$ cat src/rtl/key_debounce.sv
// Multi-channel key conditioner: two-flop synchroniser, per-channel stability
// counter, debounced level outputs and registered one-cycle rise/fall strobes.
module key_debounce #(
  parameter int           N       = 2,
  parameter int           CNT_MAX = 240000,
  parameter logic [N-1:0] RST_VAL = '0
) (
  input  logic         clk,
  input  logic         rst,
  input  logic [N-1:0] key_in,
  output logic [N-1:0] key_out,
  output logic [N-1:0] key_rise,
  output logic [N-1:0] key_fall
);

  localparam int          CW       = $clog2(CNT_MAX);
  localparam logic [CW-1:0] CNT_LAST = CW'(CNT_MAX - 1);

  logic [N-1:0]  r_sync1;
  logic [N-1:0]  r_sync2;
  logic [N-1:0]  r_key;
  logic [N-1:0]  r_rise;
  logic [N-1:0]  r_fall;
  logic [CW-1:0] r_cnt [N];

  // NOTE: every register here is sequential state, so it is written with <=;
  // a blocking = would let later statements see the new value in the same edge.
  always_ff @(posedge clk) begin
    if (rst) begin
      r_sync1 <= RST_VAL;
      r_sync2 <= RST_VAL;
      r_key   <= RST_VAL;
      r_rise  <= '0;
      r_fall  <= '0;
      // NOTE: the counter array is small per-channel state, not a RAM, so it is
      // cleared in the loop; reset mid-count must discard all progress.
      for (int i = 0; i < N; i++) r_cnt[i] <= '0;
    end else begin
      r_sync1 <= key_in;
      r_sync2 <= r_sync1;
      for (int i = 0; i < N; i++) begin
        r_rise[i] <= 1'b0;
        r_fall[i] <= 1'b0;
        if (r_sync2[i] == r_key[i]) begin
          r_cnt[i] <= '0;
        end else if (r_cnt[i] != CNT_LAST) begin
          r_cnt[i] <= r_cnt[i] + CW'(1);
        end else begin
          // Input held away from the debounced level for CNT_MAX cycles: accept it.
          r_key[i]  <= r_sync2[i];
          r_cnt[i]  <= '0;
          r_rise[i] <= r_sync2[i];
          r_fall[i] <= ~r_sync2[i];
        end
      end
    end
  end

  assign key_out  = r_key;
  assign key_rise = r_rise;
  assign key_fall = r_fall;

endmodule

$ cat config.mk
export PLATFORM = ihp-sg13g2
export DESIGN_NAME = key_debounce
export DESIGN_NICKNAME = d
export VERILOG_FILES = /design/src/rtl/key_debounce.sv
export SDC_FILE = /design/constraint.sdc
export NUM_CORES = 1
export LEC_CHECK = 0
export BUFFER_PORTS_ARGS = -buffer_cell sg13g2_buf_4
export CELL_PAD_IN_SITES_DETAIL_PLACEMENT = 0
export CELL_PAD_IN_SITES_GLOBAL_PLACEMENT = 2
export CORE_MARGIN = 22
export CORE_UTILIZATION = 38
export DETAILED_ROUTE_END_ITERATION = 10
export PLACE_DENSITY = 0.8
export SETUP_SLACK_MARGIN = 0.4
export SLEW_MARGIN = 5
export SYNTH_ARGS = -nofsm -noshare
export SYNTH_HDL_FRONTEND = slang
export SYNTH_SLANG_ARGS = --single-unit
$ cat constraint.sdc
create_clock -name clk -period 1.5 [get_ports clk]
set_clock_uncertainty 0.2 [all_clocks]
set_input_delay 0.3 -clock clk [delete_from_list [all_inputs] [get_ports clk]]
set_output_delay 0.3 -clock clk [all_outputs]
set_load 0.01 [all_outputs]
==> load_flow_metrics.sql <==
INSERT INTO impl_metrics (metric_group, metric, value, unit) VALUES
('drt', 'metal4WireLength', '168', 'µm'),
('logic_synthesis', 'synth_area_per_cell', '18.6', 'µm²'),
('pwr', 'leakagePower', '322', 'nW'),
('clocking', 'clock_tree.buffer_depth', '2', ''),
('critical_path', 'worst_ep_required_time', '1420', 'ps'),
('flow_run', 'drv_cap', '0', ''),
('sta', 'fmax', '0.763', 'GHz'),
('critical_path', 'cp_data_arrival_time', '1230', 'ps'),
('clocking', 'h-tree-depth', '3', ''),
('drt', 'detail_route.wirelength.metal2', '4030', 'µm'),
('clocking', 'clkTransAtPathRegs', '50', 'ps'),
('pwr', 'power_per_cell_area', '391', 'nW/µm²'),
('pwr', 'worst_ir_drop_vdd', '9.24', 'mV'),
('drt', 'drt_iter0_markers', '80', ''),
('clocking', 'clockRootBuffer', 'sg13g2_buf_4', ''),
('logic_synthesis', 'postSynth.topFlopCell', 'sg13g2_dfrbpq_1', ''),
('sta', 'finalHoldViolCount', '0', ''),
('finish', 'fin_util', '0.547', ''),
('die', 'io_pins', '10', ''),
('drt', 'detailedRoute.firstPassIterationCount', '4', ''),
('critical_path', 'worst_setup_path_start_kind', 'register', ''),
('logic_synthesis', 'seq_area_frac_synth', '0.552', ''),
('global_route', 'grt_first_pass_wirelength', '11100', 'µm'),
('drt', 'drc_violations_left', '0', ''),
('logic_synthesis', 'syn-cell-area', '4080', 'µm²'),
('logic_synthesis', 'synth_seq_cells', '46', ''),
('die', 'initial_core_util', '0.387', ''),
('critical_path', 'path_common_cell', 'sg13g2_buf_1', ''),
('placed_design', 'place_hpwl', '4360', 'µm'),
('critical_path', 'worst-path-max-fanout', '5', ''),
('die', 'tap-cell-count', '0', ''),
('placed_design', 'port_buffer_cells', '9', ''),
('sta', 'rsz0062_at_grt', 'true', ''),
('die', 'placementRows', '27', ''),
('logic_synthesis', 'post-synth-top-area-fraction', '0.552', ''),
('drt', 'route.vias.total', '1862', ''),
('placed_design', 'dpl_cell_area', '4700', 'µm²'),
('global_route', 'track_usage', '0.0443', ''),
('clocking', 'cts_buffers', '9', ''),
('clocking', 'clock_sinks', '46', ''),
('die', 'coreArea', '10500', 'µm²'),
('sta', 'final_period_minus_worst_setup_slack', '1310', 'ps'),
('sta', 'timing.setup.tns', '0', 'ps'),
('critical_path', 'regToRegStartpoint', 'r_cnt[1][12]', ''),
('global_route', 'grt_antenna_before_repair', '0', ''),
('drt', 'detail_route.vias_per_cell', '5.16', ''),
('die', 'die_width', '148', 'µm'),
('min_path', 'min-delay-start', 'key_in[0]', ''),
('drt', 'detail-route-antenna-nets', '0', ''),
('logic_synthesis', 'yosys.cell_count.top_type', 'sg13g2_dfrbpq_1', ''),
('logic_synthesis', 'yosys-top-cells-count', 'sg13g2_dfrbpq_1 (46), sg13g2_nor3_1 (35), sg13g2_xnor2_1 (23)', ''),
('critical_path', 'startpoint', 'r_cnt[1][12]', ''),
('critical_path', 'type_of_the_setup_path_with_the_least_slack', 'reg -> reg', ''),
('global_route', 'grt_start_max_net_pins', '9', ''),
('critical_path', 'critPathCaptureType', 'register', ''),
('logic_synthesis', 'synthesis.instances', '219', ''),
('sta', 'final_max_slew_viol_count', '0', ''),
('global_route', 'globalRouteOverflowTotal', '0', ''),
('sta', 'max-slew-margin-rel', '0.915', ''),
('sta', 'layout_worst_path_cycle_share', '0.873', ''),
('die', 'dieArea', '21800', 'µm²'),
('finish', 'finish.instance_area', '5760', 'µm²'),
('sta', 'hold_ws', '32.7', 'ps'),
('logic_synthesis', 'synth_warnings', '1', ''),
('drt', 'route.metal3.wl', '2750', 'µm'),
('sta', 'fanout_violations', '0', ''),
('logic_synthesis', 'synthTopCellsByArea', 'sg13g2_dfrbpq_1 (55%), sg13g2_xnor2_1 (8.2%), sg13g2_nor3_1 (7.8%)', ''),
('min_path', 'timing.hold.worst.class', 'in -> reg', ''),
('status', 'run_status', 'finished clean', ''),
('drt', 'postRouteWirelength', '6960', 'µm'),
('critical_path', 'max_stage_delay', '210', 'ps');
power by group:
part	internal, mW	switching (mW)	total, mW
Clock	0.262	0.277	0.540
Combinational	0.0195	0.0281	0.0477
Sequential	1.66	0.00232	1.67
Total	1.94	0.308	2.25
worst max-delay path, delay by kind of cell (launching register included):
family	cells	cell delay (ps)
buffers and inverters	3	310
DFF	1	210
muxes	1	150
and+or+nand+nor	2	330
layout make-up:
| type | instances | area [µm²] |
|---|---|---|
| multi-input cells | 149 | 1950 |
| clock inverters | 2 | 10.9 |
| tie cells | 46 | 334 |
| repair buffers | 92 | 934 |
| fillers | 587 | 4770 |
| clock buffers | 14 | 167 |
| flip-flops and latches | 46 | 2300 |
| inverters | 12 | 65.3 |
per-stage QoR:
stage	power, mW	setup WS [ps]	std cells
after CTS	2.27	184	336
after floorplan	1.71	135	264
final	2.25	190	361
after global placement	1.72	86.4	287
after detailed placement	1.72	79.3	287
after global routing	2.33	115	361
sequential cells by signal, indices dropped and copies added, names as in the netlist:
name      flops
r_sync1       2
r_sync2       2
r_cnt        36
key_out       2
key_rise      2
key_fall      2
metal layers:
metal / GRT usage / part of all wire / up-vias
Metal5: 0 / 0.0020 / -
Metal2: 0.119 / 0.58 / 795
Metal1: - / - / 1034
Metal3: 0.0647 / 0.40 / 31
Metal4: 0 / 0.024 / 2
path summary, 6_finish.rpt:
path	endpoint	slack (ps)	cells past startpoint
setup reg to reg	key_out[1]	190	6
hold / removal	r_sync1[0]	30	2
hold reg to reg	r_sync2[1]	60	1
setup / recovery	key_out[1]	190	6
cells in the final DEF (no fill, tap or decap), drive strengths merged:
cell type      n
a21oi          1
mux2           2
and4           3
dlygate4sd3    1
buf          105
o21ai          1
nor2b          7
xor2          11
or2            1
nand2b         2
and3           5
dfrbpq        46
nand3b         3
nor3          35
and2           1
xnor2         23
nand4         13
nor2          11
nand2          8
tiehi         46
nor4          16
inv           14
nand3          6
repair_timing:
item,in CTS,in global routing
gates cloned,0,0
setup buffers,33,24
hold endpoints to repair,0,1
hold buffers,0,1
setup endpoints to repair,42,43
pin swaps,24,26
resized for setup,44,32
cell families after synthesis:
kind of cell,count (synthesis),share of synthesized area
flip-flops,46,0.552
AND/OR/NAND/NOR,111,0.268
other,1,0.00178
AO/OA/AOI/OAI,2,0.00445
multiplexers,2,0.00889
buffers and inverters,23,0.0436
XOR/XNOR,34,0.121
Power figures use the tool's default switching activity.
